$ cat src/rtl/dtw_sched_pkg.sv
// Shared types and constants for the reference-memory scheduler.
package dtw_sched_pkg;

  // Numeric encodings are visible on state_out for debug.
  typedef enum logic [2:0] {
    StIdle  = 3'd0,
    StLoad  = 3'd1,
    StEnter = 3'd2,
    StServe = 3'd3,
    StDrain = 3'd4
  } sched_state_e;

  // op_mode encodings understood by dtw_core_ref.
  localparam logic ModeDtwRead = 1'b0;
  localparam logic ModeLoadRef = 1'b1;

endpackage

$ cat src/rtl/dtw_ref_sched_if.sv
// Lane-side read bus: per-lane requests/addresses in, one-hot grant/valid and broadcast data out.
interface dtw_ref_sched_if #(
  parameter int unsigned NUM_REQ          = 4,
  parameter int unsigned DATA_WIDTH       = 16,
  parameter int unsigned REFMEM_PTR_WIDTH = 20
) ();

  logic [NUM_REQ-1:0]                  req;
  logic [NUM_REQ*REFMEM_PTR_WIDTH-1:0] addr;
  logic [NUM_REQ-1:0]                  gnt;
  logic [NUM_REQ-1:0]                  rvalid;
  logic [DATA_WIDTH-1:0]               rdata;

  // Lanes drive requests and consume data.
  modport master (
    output req,
    output addr,
    input  gnt,
    input  rvalid,
    input  rdata
  );

  // The scheduler arbitrates and returns data.
  modport slave (
    input  req,
    input  addr,
    output gnt,
    output rvalid,
    output rdata
  );

endinterface

$ cat src/rtl/dtw_rr_arbiter.sv
// Combinational round-robin pick: first requesting lane at or after ptr_i, wrapping at NUM_REQ.
module dtw_rr_arbiter #(
  parameter int unsigned NUM_REQ = 4,
  localparam int unsigned PtrW   = $clog2(NUM_REQ)
) (
  input  logic [NUM_REQ-1:0] req_i,
  input  logic [PtrW-1:0]    ptr_i,
  output logic [NUM_REQ-1:0] gnt_o,
  output logic [PtrW-1:0]    idx_o,
  output logic               valid_o
);

  // Scan lanes ptr_i, ptr_i+1, ... with an explicit wrap so non-power-of-2 counts never overflow.
  always_comb begin
    logic [PtrW:0]   sum;
    logic [PtrW-1:0] lane;
    gnt_o   = '0;
    idx_o   = '0;
    valid_o = 1'b0;
    sum     = '0;
    lane    = '0;
    for (int unsigned i = 0; i < NUM_REQ; i++) begin
      sum = {1'b0, ptr_i} + (PtrW + 1)'(i);
      if (sum >= (PtrW + 1)'(NUM_REQ)) begin
        sum = sum - (PtrW + 1)'(NUM_REQ);
      end
      lane = sum[PtrW-1:0];
      if (!valid_o && req_i[lane]) begin
        valid_o     = 1'b1;
        idx_o       = lane;
        gnt_o[lane] = 1'b1;
      end
    end
  end

endmodule

$ cat src/rtl/dtw_ref_sched.sv
// Sequences dtw_core_ref through a reference load, then shares its read port among NUM_REQ lanes.
module dtw_ref_sched
  import dtw_sched_pkg::*;
#(
  parameter int unsigned NUM_REQ          = 4,
  parameter int unsigned DATA_WIDTH       = 16,
  parameter int unsigned ADDR_WIDTH       = 32,
  parameter int unsigned REFMEM_PTR_WIDTH = 20,
  parameter int unsigned READ_LAT         = 2
) (
  input  logic                        clk_in,
  input  logic                        rst_n_in,
  input  logic                        load_start_in,
  input  logic [ADDR_WIDTH-1:0]       ref_len_in,
  output logic                        ready_out,
  output logic [2:0]                  state_out,
  output logic                        core_rs_out,
  output logic                        core_op_mode_out,
  output logic [ADDR_WIDTH-1:0]       core_ref_len_out,
  output logic [REFMEM_PTR_WIDTH-1:0] core_addr_out,
  input  logic                        core_busy_in,
  input  logic                        core_load_done_in,
  input  logic [DATA_WIDTH-1:0]       core_data_in,
  dtw_ref_sched_if.slave              lane_if
);

  localparam int unsigned PtrW = $clog2(NUM_REQ);
  // Shared by the drain timer and the empty-reference idle counter.
  localparam int unsigned CntW = $clog2(READ_LAT + 2);

  sched_state_e                state_q, state_d;
  logic [ADDR_WIDTH-1:0]       len_q, len_d;
  logic                        rs_q, rs_d;
  logic                        mode_q, mode_d;
  logic                        ready_q, ready_d;
  logic [REFMEM_PTR_WIDTH-1:0] addr_q, addr_d;
  logic [NUM_REQ-1:0]          gnt_q, gnt_d;
  logic [NUM_REQ-1:0]          rvalid_q, rvalid_d;
  logic [DATA_WIDTH-1:0]       rdata_q, rdata_d;
  logic [PtrW-1:0]             rr_ptr_q, rr_ptr_d;
  logic [CntW-1:0]             cnt_q, cnt_d;
  logic                        pipe_vld_q [READ_LAT];
  logic                        pipe_vld_d [READ_LAT];
  logic [PtrW-1:0]             pipe_id_q  [READ_LAT];
  logic [PtrW-1:0]             pipe_id_d  [READ_LAT];

  logic [NUM_REQ-1:0]          arb_gnt;
  logic [PtrW-1:0]             arb_idx;
  logic                        arb_valid;
  logic                        issue;

  dtw_rr_arbiter #(
    .NUM_REQ (NUM_REQ)
  ) u_arb (
    .req_i   (lane_if.req),
    .ptr_i   (rr_ptr_q),
    .gnt_o   (arb_gnt),
    .idx_o   (arb_idx),
    .valid_o (arb_valid)
  );

  // Next-state and registered-output logic for the load/serve sequencer.
  always_comb begin
    state_d  = state_q;
    len_d    = len_q;
    rs_d     = rs_q;
    mode_d   = mode_q;
    ready_d  = ready_q;
    addr_d   = addr_q;
    gnt_d    = '0;
    rr_ptr_d = rr_ptr_q;
    cnt_d    = cnt_q;
    issue    = 1'b0;
    unique case (state_q)
      StIdle: begin
        rs_d   = 1'b0;
        mode_d = ModeLoadRef;
        if (load_start_in) begin
          len_d   = ref_len_in;
          rs_d    = 1'b1;
          cnt_d   = '0;
          state_d = StLoad;
        end
      end
      StLoad: begin
        rs_d   = 1'b1;
        mode_d = ModeLoadRef;
        if (len_q == '0) begin
          // Nothing to load: the core never pulses done, so wait for it to sit idle.
          if (core_busy_in) begin
            cnt_d = '0;
          end else if (cnt_q == CntW'(1)) begin
            rs_d    = 1'b0;
            mode_d  = ModeDtwRead;
            state_d = StEnter;
          end else begin
            cnt_d = cnt_q + 1'b1;
          end
        end else if (core_load_done_in) begin
          // One rs-low cycle lets the core return to idle before the mode switch.
          rs_d    = 1'b0;
          mode_d  = ModeDtwRead;
          state_d = StEnter;
        end
      end
      StEnter: begin
        rs_d   = 1'b1;
        mode_d = ModeDtwRead;
        if (core_busy_in) begin
          ready_d = 1'b1;
          state_d = StServe;
        end
      end
      StServe: begin
        if (load_start_in) begin
          len_d   = ref_len_in;
          ready_d = 1'b0;
          cnt_d   = '0;
          state_d = StDrain;
        end else if (arb_valid) begin
          gnt_d  = arb_gnt;
          addr_d = lane_if.addr[int'(arb_idx) * REFMEM_PTR_WIDTH +: REFMEM_PTR_WIDTH];
          issue  = 1'b1;
          if (arb_idx == PtrW'(NUM_REQ - 1)) begin
            rr_ptr_d = '0;
          end else begin
            rr_ptr_d = arb_idx + 1'b1;
          end
        end
      end
      StDrain: begin
        // Core stays in read mode until the last granted read has produced its data.
        if (cnt_q == CntW'(READ_LAT - 1)) begin
          cnt_d   = '0;
          mode_d  = ModeLoadRef;
          state_d = StLoad;
        end else begin
          cnt_d = cnt_q + 1'b1;
        end
      end
      default: begin
        state_d = StIdle;
      end
    endcase
  end

  // Read-return pipe: tags each grant with its lane so data can be steered READ_LAT cycles later.
  always_comb begin
    pipe_vld_d[0] = issue;
    pipe_id_d[0]  = arb_idx;
    for (int i = 1; i < int'(READ_LAT); i++) begin
      pipe_vld_d[i] = pipe_vld_q[i-1];
      pipe_id_d[i]  = pipe_id_q[i-1];
    end
    rvalid_d = '0;
    rdata_d  = rdata_q;
    if (pipe_vld_q[READ_LAT-1]) begin
      rvalid_d[pipe_id_q[READ_LAT-1]] = 1'b1;
      rdata_d                         = core_data_in;
    end
  end

  // State and output registers; reset aborts any load or in-flight read.
  always_ff @(posedge clk_in or negedge rst_n_in) begin
    if (!rst_n_in) begin
      state_q  <= StIdle;
      len_q    <= '0;
      rs_q     <= 1'b0;
      mode_q   <= ModeDtwRead;
      ready_q  <= 1'b0;
      addr_q   <= '0;
      gnt_q    <= '0;
      rvalid_q <= '0;
      rdata_q  <= '0;
      rr_ptr_q <= '0;
      cnt_q    <= '0;
      for (int i = 0; i < int'(READ_LAT); i++) begin
        pipe_vld_q[i] <= 1'b0;
        pipe_id_q[i]  <= '0;
      end
    end else begin
      state_q  <= state_d;
      len_q    <= len_d;
      rs_q     <= rs_d;
      mode_q   <= mode_d;
      ready_q  <= ready_d;
      addr_q   <= addr_d;
      gnt_q    <= gnt_d;
      rvalid_q <= rvalid_d;
      rdata_q  <= rdata_d;
      rr_ptr_q <= rr_ptr_d;
      cnt_q    <= cnt_d;
      for (int i = 0; i < int'(READ_LAT); i++) begin
        pipe_vld_q[i] <= pipe_vld_d[i];
        pipe_id_q[i]  <= pipe_id_d[i];
      end
    end
  end

  assign ready_out        = ready_q;
  assign state_out        = state_q;
  assign core_rs_out      = rs_q;
  assign core_op_mode_out = mode_q;
  assign core_ref_len_out = len_q;
  assign core_addr_out    = addr_q;
  assign lane_if.gnt      = gnt_q;
  assign lane_if.rvalid   = rvalid_q;
  assign lane_if.rdata    = rdata_q;

endmodule

$ cat src/flat_wrapper.sv
// flat-port wrapper written by rule: the top's interface ports become plain ports
module dtw_ref_sched_flat import dtw_sched_pkg::*;
#(
  parameter int unsigned NUM_REQ          = 4,
  parameter int unsigned DATA_WIDTH       = 16,
  parameter int unsigned ADDR_WIDTH       = 32,
  parameter int unsigned REFMEM_PTR_WIDTH = 20,
  parameter int unsigned READ_LAT         = 2
)
  (clk_in, rst_n_in, load_start_in, ref_len_in, ready_out, state_out, core_rs_out, core_op_mode_out, core_ref_len_out, core_addr_out, core_busy_in, core_load_done_in, core_data_in, lane_if_req, lane_if_addr, lane_if_gnt, lane_if_rvalid, lane_if_rdata);
  dtw_ref_sched_if #(.NUM_REQ(NUM_REQ), .DATA_WIDTH(DATA_WIDTH), .REFMEM_PTR_WIDTH(REFMEM_PTR_WIDTH)) lane_if_i ();
  input  logic clk_in;
  input  logic rst_n_in;
  input  logic load_start_in;
  input  logic [ADDR_WIDTH-1:0] ref_len_in;
  output logic ready_out;
  output logic [2:0] state_out;
  output logic core_rs_out;
  output logic core_op_mode_out;
  output logic [ADDR_WIDTH-1:0] core_ref_len_out;
  output logic [REFMEM_PTR_WIDTH-1:0] core_addr_out;
  input  logic core_busy_in;
  input  logic core_load_done_in;
  input  logic [DATA_WIDTH-1:0] core_data_in;
  input wire logic [$bits(lane_if_i.req)-1:0] lane_if_req;
  input wire logic [$bits(lane_if_i.addr)-1:0] lane_if_addr;
  output wire logic [$bits(lane_if_i.gnt)-1:0] lane_if_gnt;
  output wire logic [$bits(lane_if_i.rvalid)-1:0] lane_if_rvalid;
  output wire logic [$bits(lane_if_i.rdata)-1:0] lane_if_rdata;
  assign lane_if_i.req = lane_if_req;
  assign lane_if_i.addr = lane_if_addr;
  assign lane_if_gnt = lane_if_i.gnt;
  assign lane_if_rvalid = lane_if_i.rvalid;
  assign lane_if_rdata = lane_if_i.rdata;
  dtw_ref_sched #(.NUM_REQ(NUM_REQ), .DATA_WIDTH(DATA_WIDTH), .ADDR_WIDTH(ADDR_WIDTH), .REFMEM_PTR_WIDTH(REFMEM_PTR_WIDTH), .READ_LAT(READ_LAT)) u_core (.clk_in(clk_in), .rst_n_in(rst_n_in), .load_start_in(load_start_in), .ref_len_in(ref_len_in), .ready_out(ready_out), .state_out(state_out), .core_rs_out(core_rs_out), .core_op_mode_out(core_op_mode_out), .core_ref_len_out(core_ref_len_out), .core_addr_out(core_addr_out), .core_busy_in(core_busy_in), .core_load_done_in(core_load_done_in), .core_data_in(core_data_in), .lane_if(lane_if_i));
endmodule
$ cat config.mk
export PLATFORM = asap7
export DESIGN_NAME = dtw_ref_sched_flat
export DESIGN_NICKNAME = d
export VERILOG_FILES = /design/src/rtl/dtw_sched_pkg.sv /design/src/rtl/dtw_ref_sched_if.sv /design/src/rtl/dtw_rr_arbiter.sv /design/src/rtl/dtw_ref_sched.sv /design/src/flat_wrapper.sv
export SDC_FILE = /design/constraint.sdc
export NUM_CORES = 1
export LEC_CHECK = 0
export ABC_AREA = 1
export BUFFER_PORTS_ARGS = -buffer_cell BUFx4_ASAP7_75t_R
export CORE_MARGIN = 2.5
export CORE_UTILIZATION = 30
export CORNER = TC
export CTS_BUF_LIST = BUFx4_ASAP7_75t_R BUFx8_ASAP7_75t_R
export DETAILED_ROUTE_END_ITERATION = 10
export SYNTH_ARGS = -nofsm -noshare
export SYNTH_HDL_FRONTEND = slang
export SYNTH_HIERARCHICAL = 1
export SYNTH_MINIMUM_KEEP_SIZE = 0
export SYNTH_SLANG_ARGS = --single-unit
$ cat constraint.sdc
# times in ps, capacitances in fF
create_clock -name clk_in -period 510 [get_ports clk_in]
set_input_delay 127.5 -clock clk_in [delete_from_list [all_inputs] [get_ports clk_in]]
set_output_delay 127.5 -clock clk_in [all_outputs]
set_load 2 [all_outputs]
Yosys cells after proc, flatten, opt, wreduce, memory -nomap -nowiden. Index checks and enable logic that the tools add are counted.

Flip-flop bits (word level): 92. Input port bits: 137. Output and inout bits: 82. Word-level logic and storage cells: 152.

Add/sub/neg operators: 9. Multiply operators: 1. Order comparisons: 14. Equal/unequal tests: 16. Shifts and indexed selects: 1. Muxes and demuxes: 68. Bitwise gates (word level): 4. Reduce and logical (&&, ||, !) cells: 24.

Operators with widths (count): $shiftx 80x8->20 (1); $logic_not 32->1 (1); $mux 4 (8); $mux 2 (14); $mux 1 (24); $mux 3 (8); $lt 2x3->1 const B (5); $pmux 3 s5 (1); $or 4x4->4 (3); $demux 1 s2 (5); $ge 2x1->1 const B (5); $ge 3x3->1 const B (3); $ne 3x3->1 const B (3); $bmux 1 s2 (4); $logic_and 1x1->1 (8); $sub 2x1->2 const B (4); $reduce_and 7->1 (1); $add 2x2->3 const B (2); $eq 3x2->1 const B (2); $ne 2x1->1 const B (3); $ne 2x2->1 const B (3); $pmux 2 s3 (1); $reduce_and 3->1 (2); $reduce_bool 3->1 (2); other kinds (20) (24).

Longest topological paths before layout. Gate-level depths: netlist (run 1).

Depth in word-level cells: 17. Depth in mapped cells: 15. Depth with buffers taken out: 13.

By module. Netlist (run 1), hierarchy kept.

By module, submodules not included: dtw_ref_sched (instances 1, cells an instance 533, area an instance 73.614 um^2); dtw_rr_arbiter (instances 1, cells an instance 77, area an instance 8.573 um^2).

Worst setup path after synthesis (run 1). Ideal clock, no wire load.

Kind: in2reg. Start point: input port lane_if_req[3]. End point: register u_core.addr_q[18], in the netlist u_core/core_addr_out[18]. Library setup time: 8.4 ps. Arrival: 420.1 ps. Setup slack: 81.5 ps. Stages: 13. Buffers on the path: 1. Path through: INVx1 > NAND2x1 > NAND2x1 > NAND2x1 > AOI21x1 > NAND2x2 > AOI21x1 > INVx1 > BUFx2 > OA21x2 > OA21x2 > OA21x2 > AO21x2.

Cells in the longest elaborated chain, start to end: 14. Elaborated cells on any way between the ends: 25. Those cells by class: mul (1); shift (1); mux (16); reduce/logical (7).

Ends and longest elaborated chain: start, declared (RTL line flat_wrapper.sv:25) `input wire logic [$bits(lane_if_i.req)-1:0] lane_if_req;`; $bmux 1 s2 (RTL line dtw_rr_arbiter.sv:28) `if (!valid_o && req_i[lane]) begin`; $mux 1 (implied by the code) (RTL line dtw_rr_arbiter.sv:28); $mux 1 (RTL line dtw_rr_arbiter.sv:28); $logic_not 1->1 (RTL line dtw_rr_arbiter.sv:28); $logic_and 1x1->1 (RTL line dtw_rr_arbiter.sv:28); $mux 1 (RTL line dtw_rr_arbiter.sv:28); $logic_not 1->1 (RTL line dtw_rr_arbiter.sv:28); $logic_and 1x1->1 (RTL line dtw_rr_arbiter.sv:28); $mux 1 (RTL line dtw_rr_arbiter.sv:28); $logic_not 1->1 (RTL line dtw_rr_arbiter.sv:28); $logic_and 1x1->1 (RTL line dtw_rr_arbiter.sv:28); $mux 2 (*) (RTL line dtw_rr_arbiter.sv:28); net u_core.arb_idx[0] (RTL line dtw_ref_sched.sv:48) `logic [PtrW-1:0] arb_idx;`; $mul 2x3->5 (*) (RTL line dtw_ref_sched.sv:122) `addr_d = lane_if.addr[int'(arb_idx) * REFMEM_PTR_WIDTH +: REFMEM_PTR_WIDTH];`; $shiftx 80x8->20 (*) (RTL line dtw_ref_sched.sv:122); end signal, assigned (RTL line dtw_ref_sched.sv:187) `addr_q <= addr_d;`; end, declared (RTL line dtw_ref_sched.sv:36) `logic [REFMEM_PTR_WIDTH-1:0] addr_q, addr_d;`.

The timed path passes the listed nets; every way through them passes the cells marked *. The select of a mux whose other input is x is not followed. A chain may end at the register's enable or synchronous reset.

Final worst setup path (run 1).
Start point: register u_core.rr_ptr_q[1]. End point: register u_core.addr_q[7], in the netlist u_core/core_addr_out[7].

Cells in the longest elaborated chain, start to end: 16. Elaborated cells on any way between the ends: 40. Those cells by class: add/sub (7); mul (1); order compare (4); shift (1); mux (20); reduce/logical (7).

Ends and longest elaborated chain: start, declared (RTL line dtw_ref_sched.sv:40) `logic [PtrW-1:0] rr_ptr_q, rr_ptr_d;`; start signal, assigned (RTL line dtw_ref_sched.sv:191) `rr_ptr_q <= rr_ptr_d;`; branches (longest 13 deep; another with $add 2x1->3); $mux 2 (*) (RTL line dtw_rr_arbiter.sv:28); net u_core.arb_idx[1] (RTL line dtw_ref_sched.sv:48); $mul 2x3->5 (*) (RTL line dtw_ref_sched.sv:122); $shiftx 80x8->20 (*) (RTL line dtw_ref_sched.sv:122).

Mark *: on every way through the listed nets, which the timed path passes. The select of a mux whose other input is x is not followed.

==> metrics.md, run 1 <==
| Metric | Value |
|---|---|
| Outcome | `finished, final reports clean` |
| Adder-Cell Fraction of Synth Area | `0%` |
| Crit. End Element | `flip-flop` |
| Final core occ | `41.4%` |
| Hold Crit Endpoint | `u_core/pipe_id_q[1]` |
| Detail Route Antenna Nets | `0` |
| Fin nets | `1043` |
| First-pass GRT wire length | `3.28 mm` |
| R2R depth | `13` |
| GR Overflow Total | `0` |
| Seq/Total Area, Yosys | `42.4%` |
| Fmax | `2120 MHz` |
| Initial Util | `30.8%` |
| Max Root-Sink Buffers | `2` |
| Worst vdd ir | `5.95 mV` |
| Slew of the pin with the lowest slew margin | `218 ps` |
| MaxCap Viol Count | `0` |
| First-iteration detailed-routing DRC count | `106` |
| Cell area after synthesis | `82.2 µm²` |
| Clk root buf | `BUFx4` |
| Final GP Congestion | `0.533` |
| Inserted Diodes | `0` |
| Power per cell area | `15400 nW/µm²` |
| Hold_buf cts | `0` |
| R2r endpoint | `u_core/core_addr_out[7]` |
| CTS tree | `done` |
| Largest family of logic cells by synthesized area | `compound AO/OA/AOI/OAI gates` |
| Min-Delay Path Depth | `1` |
| Crit path cell chain | `INVx1, INVx2, AOI21x1, NAND2x1, OAI21x1, INVx2, NAND3x1, NAND3x1, INVx1, OA21x2, OA21x2, OA21x2, AO21x2` |
| Final Hold Vio Count | `0` |
| Synth unique cells | `35` |
| Final non-filler cell total | `1031` |
| RSZ-0062 raised after global routing | `false` |
| Setup bufs post-CTS | `0` |
| Post-synthesis simple-gate area fraction | `19.7%` |
| Slew Viols, Final | `0` |
| Xor/xnor share of the synthesized area | `0.621%` |
| Ys Warns | `34` |
| R2R setup slack | `37 ps` |
| Placed Instances | `1015` |
| Area Growth Syn to Fin | `34.4%` |
| Die width | `21.6 µm` |
| DR WL/cell | `2.17 µm` |
| Via-per-instance ratio | `5.94` |
| Req. time, crit path | `560 ps` |
| CP startpoint kind | `flip-flop` |
| Reg clk slew, reported paths | `28 ps` |
| Fillers | `1412` |
| Post-DP HPWL | `1.79 mm` |
| Syn Area/Cell | `0.135 µm²` |
| DR vias | `6121` |
| Buf/Inv on CP | `4` |
| Critical path arrival | `523 ps` |
| Min-Delay Path Class | `reg -> reg` |
| Die footprint | `464 µm²` |
| Cts bufs inserted | `9` |
| Delay-heaviest family, CP | `buffers and inverters` |
| CTS sink cnt | `92` |
| Flops & latches, synth | `92` |
| Compound-cell area share of the yosys netlist | `25.7%` |
| Critical path's largest stage delay | `68 ps` |
| Worst skew pair latency | `69 ps` |
| Core area | `267 µm²` |
| CP max-delay cell | `DFFASRHQNx1` |
| Post-DP Area | `108 µm²` |
| Setup violations, final | `0` |
| Most used cell, CP | `OA21x2` |
| Die height | `21.6 µm` |
| Cell area after layout | `110 µm²` |
| Fin Setup TNS | `0 ps` |
| DRC Markers | `0` |
| All-layer global routing usage | `5.68%` |
| IO Port Bufs | `218` |
| Cell row count | `60` |
| Cells after Synth | `610` |
| Kind of critical path | `reg -> reg` |
| Fraction of layout cells with a size suffix above 1 | `46.4%` |
| Crit share post-route | `92.7%` |
| Vias in the first global route | `5736` |
| Drt pass-1 iters | `3` |
| Hold_ws | `43.3 ps` |
| Slew margin rel. | `31.7%` |
| Post-Route WL | `2.24 mm` |
| Pin count of the biggest net entering global routing | `72` |
| IO Count | `219` |
| Reg-to-Reg Start | `u_core/rr_ptr_q[1]` |
| Htree depth | `3` |
| Post-cts resize count | `0` |
| CP Max Fanout | `20` |
| Min-delay src | `u_core/pipe_id_d[1]` |
| Minimum clock period | `473 ps` |
| Pleak | `81.8 nW` |
| Clk_skew | `6.35 ps` |
-- placed cells by master (no fill, tap or decap) --
master | netlist | final
AND2x2 | 13 | 13
AND2x4 | 1 | 1
AND3x1 | 8 | 8
AND3x4 | 1 | 1
AO21x1 | 27 | 27
AO21x2 | 48 | 48
AO32x1 | 2 | 2
AOI21x1 | 14 | 14
AOI22x1 | 1 | 1
BUFx3 | 3 | 3
BUFx4 | 0 | 228
BUFx6f | 3 | 4
CKINVDCx5p33 | 0 | 2
DFFASRHQNx1 | 92 | 92
INVx1 | 104 | 104
INVx2 | 4 | 4
INVx3 | 0 | 2
INVx4 | 1 | 2
INVx5 | 2 | 3
INVx6 | 1 | 1
NAND2x1 | 41 | 41
NAND2x2 | 4 | 4
NAND3x1 | 15 | 15
NOR2x1 | 76 | 76
NOR2x2 | 2 | 2
NOR3x1 | 2 | 2
OA211x2 | 2 | 2
OA21x2 | 101 | 101
OAI21x1 | 11 | 11
OR2x2 | 1 | 1
OR3x1 | 1 | 1
TIEHIx1 | 1 | 92
XNOR2x1 | 1 | 1
XOR2x1 | 1 | 1
XOR2x2 | 1 | 1
-- cell usage after synthesis --
cell,count,area share (%)
INVx1,104,5.5
INVx4,1,0.11
BUFx6f,3,0.53
OR2x2,1,0.11
NOR2x1,76,8.1
OA21x2,101,13
INVx5,2,0.25
XOR2x1,1,0.21
AO21x2,48,6.0
NOR3x1,2,0.39
OR3x1,1,0.11
NOR2x2,2,0.35
INVx2,4,0.28
NAND2x1,41,4.4
OAI21x1,11,1.6
AND3x4,1,0.25
BUFx3,3,0.32
AO32x1,2,0.28
DFFASRHQNx1,92,42
XOR2x2,1,0.20
XNOR2x1,1,0.21
AND2x2,13,1.4
BUFx12f,9,2.9
AND2x4,1,0.18
AND3x1,8,0.85
AOI21x1,14,2.0
BUFx4f,1,0.14
NAND3x1,15,2.9
OA211x2,2,0.28
NAND2x2,4,0.71
AOI22x1,1,0.18
BUFx2,15,1.3
INVx6,1,0.14
TIEHIx1,1,0.053
AO21x1,27,2.9
-- report_power, final --
group	leakage, nW	internal (W)	switching, W
Clock	1.86	0.0000422	0.0000806
Combinational	64.7	0.000615	0.000554
Sequential	15.3	0.000335	0.0000773
Total	81.8	0.000993	0.000712
-- logic make-up (layout without fill, tap and decap cells) --
| logic type | Yosys count | after routing |
|---|---|---|
| other | 1 | 92 |
| buffers and inverters | 143 | 353 |
| AND/OR/NAND/NOR | 165 | 165 |
| XOR/XNOR | 3 | 3 |
| AO/OA/AOI/OAI | 206 | 206 |
| flip-flops | 92 | 92 |
-- how the worst max path moves through the flow --
stage,slack (ps),start,depth (start not counted),end
CTS,33,u_core/rr_ptr_q[1],13,u_core/core_addr_out[7]
detailed placement,16,lane_if_req[3],13,u_core/core_addr_out[0]
floorplan,82,lane_if_req[3],13,u_core/core_addr_out[18]
global route,11,u_core/rr_ptr_q[1],13,u_core/core_addr_out[7]
finish,37,u_core/rr_ptr_q[1],13,u_core/core_addr_out[7]
global placement,21,lane_if_req[3],13,u_core/core_addr_out[1]
-- flip-flops by register name, indices dropped and copies added, names as in the netlist --
signal and count:
u_core/cnt_q 2, u_core/ready_out 1, u_core/rr_ptr_q 2, u_core/core_ref_len_out 32, u_core/core_op_mode_out 1, u_core/lane_if.gnt 4
u_core/core_rs_out 1, u_core/pipe_vld_d 1, u_core/lane_if.rdata 16, u_core/pipe_id_q 2, u_core/lane_if.rvalid 4, u_core/pipe_id_d 2
u_core/state_out 3, u_core/core_addr_out 20, u_core/pipe_vld_q 1
-- per-stage QoR --
| step | setup slack, ps | total power, W |
|---|---|---|
| global route | 11.4 | 0.00179 |
| CTS | 33.4 | 0.00173 |
| global placement | 21.3 | 0.00160 |
| floorplan | 81.5 | 0.00139 |
| detailed placement | 16.5 | 0.00161 |
| finish | 37.3 | 0.00170 |
-- metal layers --
metal,global-route usage (%),part of all wire [%],wire length [µm],vias up
M7,0,0,0,-
M4,3.50,12,264,136
M6,0,0,0,0
M5,4.04,12,266,2
M3,9.56,40,889,323
M2,11.4,36,815,3234
M1,-,-,-,2426
-- final cells by class --
cell class | instances | area (µm²) | area share (%)
Clock buffer | 10 | 1.02 | 0.924
Clock inverter | 6 | 0.977 | 0.884
Inverter | 112 | 5.19 | 4.70
Multi-Input combinational cell | 374 | 37.8 | 34.2
Sequential cell | 92 | 34.9 | 31.6
Tap cell | 120 | 3.50 | 3.17
Tie cell | 92 | 4.02 | 3.64
Timing Repair Buffer | 225 | 23.1 | 20.9
Note: power is estimated with default switching activity, not from simulation.
==> run 2, diff against run 1 <==
--- a/config.mk
+++ b/config.mk
@@ -5,7 +5,6 @@
 export SDC_FILE = /design/constraint.sdc
 export NUM_CORES = 1
 export LEC_CHECK = 0
-export ABC_AREA = 1
 export BUFFER_PORTS_ARGS = -buffer_cell BUFx4_ASAP7_75t_R
 export CORE_MARGIN = 2.5
 export CORE_UTILIZATION = 30
==> metrics.md, run 2 <==
| Metric | Value |
|---|---|
| Worst skew pair latency | `68 ps (was 69 ps)` |
| Cell area after synthesis | `75.7 µm² (was 82.2 µm²)` |
| IO Count | `219 (unchanged)` |
| FFs w/ async S/R, synth | `100% (unchanged)` |
| Fillers | `1321 (was 1412)` |
| Max FFs per register | `32 (unchanged)` |
| Crit share post-route | `76.9% (was 92.7%)` |
| Kind of critical path | `reg -> reg (unchanged)` |
| Htree depth | `3 (unchanged)` |
| MaxCap Viol Count | `0 (unchanged)` |
| DR vias | `5780 (was 6121)` |
| Min-Delay Path Class | `reg -> reg (unchanged)` |
| R2R setup slack | `118 ps (was 37 ps)` |
| Slew margin rel. | `10.1% (was 31.7%)` |
| DRC Markers | `0 (unchanged)` |
| Yosys top cell area share | `46.1% (was 42.4%)` |
| First-iteration detailed-routing DRC count | `173 (was 106)` |
| Fraction of layout cells with a size suffix above 1 | `39.6% (was 46.4%)` |
| Fin nets | `1029 (was 1043)` |
| RSZ-0062 raised after global routing | `false (unchanged)` |
| Die width | `20.9 µm (was 21.6 µm)` |
| Multi-input logic area | `31.4 µm² (was 37.8 µm²)` |
| Syn Area/Cell | `0.126 µm² (was 0.135 µm²)` |
| Reg clk slew, reported paths | `32 ps (was 28 ps)` |
| IO Port Bufs | `218 (unchanged)` |
| Cells after Synth | `600 (was 610)` |
| Area Growth Syn to Fin | `38.4% (was 34.4%)` |
| Pleak | `75.8 nW (was 81.8 nW)` |
| Synth area leader | `DFFASRHQNx1 (unchanged)` |
| GR Overflow Total | `0 (unchanged)` |
| DR WL/cell | `2.05 µm (was 2.17 µm)` |
| Critical path arrival | `455 ps (was 523 ps)` |
| Worst vdd ir | `4.97 mV (was 5.95 mV)` |
| Hold_buf cts | `0 (unchanged)` |
| Inserted Diodes | `0 (unchanged)` |
| Final GP Congestion | `0.527 (was 0.533)` |
| Cell area after layout | `105 µm² (was 110 µm²)` |
| First-pass GRT wire length | `3.15 mm (was 3.28 mm)` |
| CTS tree | `done (unchanged)` |
| Setup violations, final | `0 (unchanged)` |
| Max Root-Sink Buffers | `2 (unchanged)` |
| Cts bufs inserted | `9 (unchanged)` |
| Pin count of the biggest net entering global routing | `93 (was 72)` |
| Initial Util | `30.6% (was 30.8%)` |
| Synth top cells by count | `138 x INVx1, 99 x AO21x1, 92 x DFFASRHQNx1 (was 104 x INVx1, 101 x OA21x2, 92 x DFFASRHQNx1)` |
| Flops & latches, synth | `92 (unchanged)` |
| Post-Route WL | `2.08 mm (was 2.24 mm)` |
| Die footprint | `436 µm² (was 464 µm²)` |
| Clk root buf | `BUFx4 (unchanged)` |
| Most frequent cells in the layout | `228 x BUFx4, 138 x INVx1, 99 x AO21x1 (was 228 x BUFx4, 104 x INVx1, 101 x OA21x2)` |
| Count leader, synth | `INVx1 (unchanged)` |
| Primary FF master, synth | `DFFASRHQNx1 (unchanged)` |
| Post-DP HPWL | `1.68 mm (was 1.79 mm)` |
| Drt pass-1 iters | `3 (unchanged)` |
| Hold_ws | `39.6 ps (was 43.3 ps)` |
| All-layer global routing usage | `5.73% (was 5.68%)` |
| Via-per-instance ratio | `5.71 (was 5.94)` |
| Fin Setup TNS | `0 ps (unchanged)` |
| Ys Warns | `34 (unchanged)` |
| Post-DP Area | `103 µm² (was 108 µm²)` |
| Setup bufs post-CTS | `0 (unchanged)` |
| Die height | `20.9 µm (was 21.6 µm)` |
| Final Hold Vio Count | `0 (unchanged)` |
| Post-cts resize count | `0 (unchanged)` |
| CP startpoint kind | `flip-flop (unchanged)` |
| Power per cell area | `12100 nW/µm² (was 15400 nW/µm²)` |
| Ranking of synthesized cells by area | `DFFASRHQNx1 46%, AO21x1 11%, INVx1 8.0% (was DFFASRHQNx1 42%, OA21x2 13%, NOR2x1 8.1%)` |
| Fmax | `2550 MHz (was 2120 MHz)` |
| Slew of the pin with the lowest slew margin | `288 ps (was 218 ps)` |
| FF+latch area | `34.9 µm² (unchanged)` |
| Crit. End Element | `flip-flop (unchanged)` |
| Slew Viols, Final | `0 (unchanged)` |
| Core area | `248 µm² (was 267 µm²)` |
| Minimum clock period | `392 ps (was 473 ps)` |
| Vias in the first global route | `5467 (was 5736)` |
| Req. time, crit path | `572 ps (was 560 ps)` |
| Outcome | `finished, final reports clean (unchanged)` |
| Clk_skew | `6.11 ps (was 6.35 ps)` |
| CP Max Fanout | `20 (unchanged)` |
| Most common cell after layout, fill and taps aside | `BUFx4 (unchanged)` |
| Seq/Total Area, Yosys | `46.1% (was 42.4%)` |
| CTS sink cnt | `92 (unchanged)` |
| Cell row count | `58 (was 60)` |
| Synth unique cells | `35 (unchanged)` |
| Detail Route Antenna Nets | `0 (unchanged)` |
[run 2: cell types whose count changed after synthesis, moves of 23 or more]
cell,before,now
AO21x1,27,99
OA21x2,101,29
AO21x2,48,1
INVx1,104,138
AND2x2,13,41
OA211x2,2,28
NOR2x1,76,53
[run 2: area by class of cell]
type                       count  share of cell area, %
tie                           92                   3.84
multi-input combinational    332                   30.0
timing repair buffer         222                   21.7
tap                          116                   3.23
clock inverter                 6                  0.863
inverter                     143                   6.12
sequential                    92                   33.3
clock buffer                  10                  0.974
[run 2: kinds of logic (layout without fill, tap and decap cells)]
kind of cell	after synthesis	after routing	synth area share, %
compound gates	172	172	22.4
other cells	1	92	0.0578
xor+xnor	1	1	0.212
simple gates	159	159	18.9
buf+inv	175	381	12.3
flops	92	92	46.1
[run 2: through the flow]
stage / cells / util, % / power, W / setup slack, ps
floorplan: 691 / - / 0.000940 / 135
global placement: 997 / 41.5 / 0.00115 / 78.3
detailed placement: 997 / 41.5 / 0.00115 / 78.1
CTS: 1013 / 42.3 / 0.00128 / 117
global route: 1013 / 42.3 / 0.00133 / 96.3
finish: 1013 / 42.3 / 0.00126 / 118
[run 2: worst max-delay path, stage by stage, from the launching register on]
cell         delay [ps]
DFFASRHQNx1          59
INVx1                48
AO21x1               39
AO21x1               22
AOI22x1              46
INVx1                77
AO21x1               42
OA21x2               24
AO21x1               20
[run 2: path summary, 6_finish.rpt]
check | startpoint | to | cells past startpoint
worst max register to register | u_core/rr_ptr_q[1] | u_core/core_addr_out[4] | 8
min in group asynchronous | rst_n_in | u_core/core_ref_len_out[21] | 1
worst min register to register | u_core/pipe_vld_d[0] | u_core/pipe_vld_q[0] | 1
worst min-delay path | u_core/pipe_vld_d[0] | u_core/pipe_vld_q[0] | 1
worst max-delay path | u_core/rr_ptr_q[1] | u_core/core_addr_out[4] | 8
max in group asynchronous | rst_n_in | u_core/pipe_vld_d[0] | 1
[run 2: metal layers]
layer / global-route usage (%) / wire, µm
M5: 3.60 / 201
M4: 4.94 / 351
M2: 11.4 / 748
M7: 0 / 0
M3: 8.89 / 777
M6: 0 / 0
[run 2: power by group]
group | internal [W] | switching (W) | total, W
Clock | 0.0000440 | 0.0000839 | 0.000128
Sequential | 0.000335 | 0.0000760 | 0.000411
Combinational | 0.000400 | 0.000325 | 0.000724
Total | 0.000779 | 0.000485 | 0.00126
==> run 3, diff against run 2 <==
==> constraint.sdc (replaced) <==
# times in ps, capacitances in fF
create_clock -name clk_in -period 330 [get_ports clk_in]
set_input_delay 82.5 -clock clk_in [delete_from_list [all_inputs] [get_ports clk_in]]
set_output_delay 82.5 -clock clk_in [all_outputs]
set_load 2 [all_outputs]
==> metrics.md, run 3 (synthesis results as in run 2) <==
| Metric | Value |
|---|---|
| DRC Markers | `0 (unchanged)` |
| Post-Route WL | `2.09 mm (was 2.08 mm)` |
| Core area | `248 µm² (unchanged)` |
| Final GP Congestion | `0.533 (was 0.527)` |
| Post-DP Area | `105 µm² (was 103 µm²)` |
| GR Overflow Total | `0 (unchanged)` |
| DR WL/cell | `2.02 µm (was 2.05 µm)` |
| Outcome | `finished, final reports clean (unchanged)` |
| Final Hold Vio Count | `0 (unchanged)` |
| Max FFs per register | `32 (unchanged)` |
| Max Root-Sink Buffers | `2 (unchanged)` |
| Final non-filler cell total | `1038 (was 1013)` |
| Area Growth Syn to Fin | `41.9% (was 38.4%)` |
| CP startpoint kind | `flip-flop (unchanged)` |
| MaxCap Viol Count | `0 (unchanged)` |
| Slew Viols, Final | `0 (unchanged)` |
| Cell area after layout | `107 µm² (was 105 µm²)` |
| Drt pass-1 iters | `4 (was 3)` |
| Fin nets | `1055 (was 1029)` |
| Hold_buf cts | `0 (unchanged)` |
| Pre-CTS setup slack | `-11.6 ps (was 78.1 ps)` |
| Worst vdd ir | `6.50 mV (was 4.97 mV)` |
| Crit share post-route | `95.9% (was 76.9%)` |
| Fin Setup TNS | `0 ps (unchanged)` |
| IO Count | `219 (unchanged)` |
| Clk_skew | `4.77 ps (was 6.11 ps)` |
| Power per cell area | `18400 nW/µm² (was 12100 nW/µm²)` |
| Min-Delay Path Class | `in -> async (was reg -> reg)` |
| Kind of critical path | `reg -> reg (unchanged)` |
| DR vias | `5911 (was 5780)` |
| Die footprint | `436 µm² (unchanged)` |
| Most frequent cells in the layout | `228 x BUFx4, 138 x INVx1, 99 x AO21x1 (unchanged)` |
| Pin count of the biggest net entering global routing | `65 (was 93)` |
| Worst Setup Slack, final | `13.6 ps (was 118 ps)` |
| Slew of the pin with the lowest slew margin | `155 ps (was 288 ps)` |
| Detail Route Antenna Nets | `0 (unchanged)` |
| Placed Instances | `1019 (was 997)` |
| Reg clk slew, reported paths | `29 ps (was 32 ps)` |
| IO Port Bufs | `218 (unchanged)` |
| Worst skew pair latency | `66 ps (was 68 ps)` |
| Critical path arrival | `365 ps (was 455 ps)` |
| Crit. End Element | `flip-flop (unchanged)` |
| Cts bufs inserted | `9 (unchanged)` |
| Slew margin rel. | `51.7% (was 10.1%)` |
| Req. time, crit path | `378 ps (was 572 ps)` |
| Htree depth | `3 (unchanged)` |
| First-iteration detailed-routing DRC count | `160 (was 173)` |
| Fraction of layout cells with a size suffix above 1 | `41.2% (was 39.6%)` |
| Vias in the first global route | `5592 (was 5467)` |
| Via-per-instance ratio | `5.69 (was 5.71)` |
| RSZ-0062 raised after global routing | `false (unchanged)` |
| Clk root buf | `BUFx4 (unchanged)` |
| Setup violations, final | `0 (unchanged)` |
| CTS tree | `done (unchanged)` |
| Die width | `20.9 µm (unchanged)` |
| Fmax | `3160 MHz (was 2550 MHz)` |
| Pleak | `79.8 nW (was 75.8 nW)` |
| All-layer global routing usage | `5.64% (was 5.73%)` |
| Final core occ | `43.4% (was 42.3%)` |
| Post-DP HPWL | `1.71 mm (was 1.68 mm)` |
| Most common cell after layout, fill and taps aside | `BUFx4 (unchanged)` |
| CP Max Fanout | `43 (was 20)` |
| First-pass GRT wire length | `3.12 mm (was 3.15 mm)` |
| Initial Util | `30.6% (unchanged)` |
| Minimum clock period | `316 ps (was 392 ps)` |
| Inserted Diodes | `0 (unchanged)` |
| Die height | `20.9 µm (unchanged)` |
| CTS sink cnt | `92 (unchanged)` |
| Cell row count | `58 (unchanged)` |
run 3: changes by cell type in the layout (fill, tap and decap cells not counted), moves of 2 or more:
cell	previous run	this run
BUFx3	2	16
BUFx6f	2	9
INVx2	4	7
BUFx10	0	2
run 3: final timing paths:
| path | from | end | slack (ps) | cells past startpoint |
|---|---|---|---|---|
| max reg2reg | u_core/rr_ptr_q[1] | u_core/core_addr_out[3] | 14 | 10 |
| min reg2reg | u_core/pipe_id_d[1] | u_core/pipe_id_q[1] | 42 | 1 |
| min | rst_n_in | u_core/core_ref_len_out[23] | 25 | 1 |
| max | u_core/rr_ptr_q[1] | u_core/core_addr_out[3] | 14 | 10 |
| max in group asynchronous | rst_n_in | u_core/lane_if.rvalid[3] | 190 | 2 |
| min in group clk_in | ref_len_in[21] | u_core/core_ref_len_out[21] | 39 | 2 |
run 3: layer usage:
metal  part of all wire, %  wire length (µm)  vias up  track usage (%)
M1                       -                 -     2428                -
M2                      36               745     3018             11.2
M3                      40               828      346             9.19
M4                      16               340      119             4.84
M5                     8.5               178        0             3.03
M6                       0                 0        0                0
M7                       0                 0        -                0
run 3: timing repair:
action | CTS | global route
endpoints found under the setup margin | 0 | 11
endpoints found under the hold margin | 0 | 0
setup buffers | 0 | 1
resized for setup | 0 | 1
run 3: cell type report:
| type | instances | area [µm²] |
|---|---|---|
| Sequential cell | 92 | 34.9 |
| Clock buffer | 9 | 0.919 |
| Tie cell | 92 | 4.02 |
| Timing Repair Buffer | 248 | 25.7 |
| Inverter | 143 | 6.42 |
| Multi-Input combinational cell | 332 | 31.4 |
| Clock inverter | 6 | 0.685 |
| Fill cell | 1324 | 140 |
| Tap cell | 116 | 3.38 |
run 3: power breakdown:
| group | internal (W) | leakage, nW | switching [W] |
|---|---|---|---|
| registers | 0.000518 | 15.5 | 0.000103 |
| logic | 0.000657 | 62.7 | 0.000527 |
| clock network | 0.0000573 | 1.60 | 0.000115 |
run 3: worst max-delay path: stages (launching register included):
cell,delay [ps]
DFFASRHQNx1,58
INVx1,12
BUFx3,32
INVx8,14
AO221x1,23
AOI22x1,15
BUFx10,30
OA211x2,51
INVx1,9
OA21x2,21
AO21x1,18
run 3: metrics by stage:
| stage | hold slack (ps) | power (W) |
|---|---|---|
| after floorplan | 46.6 | 0.00145 |
| after global placement | 47.0 | 0.00181 |
| after detailed placement | 47.4 | 0.00182 |
| after CTS | 33.3 | 0.00199 |
| after global routing | 24.1 | 0.00207 |
| final | 25.3 | 0.00198 |
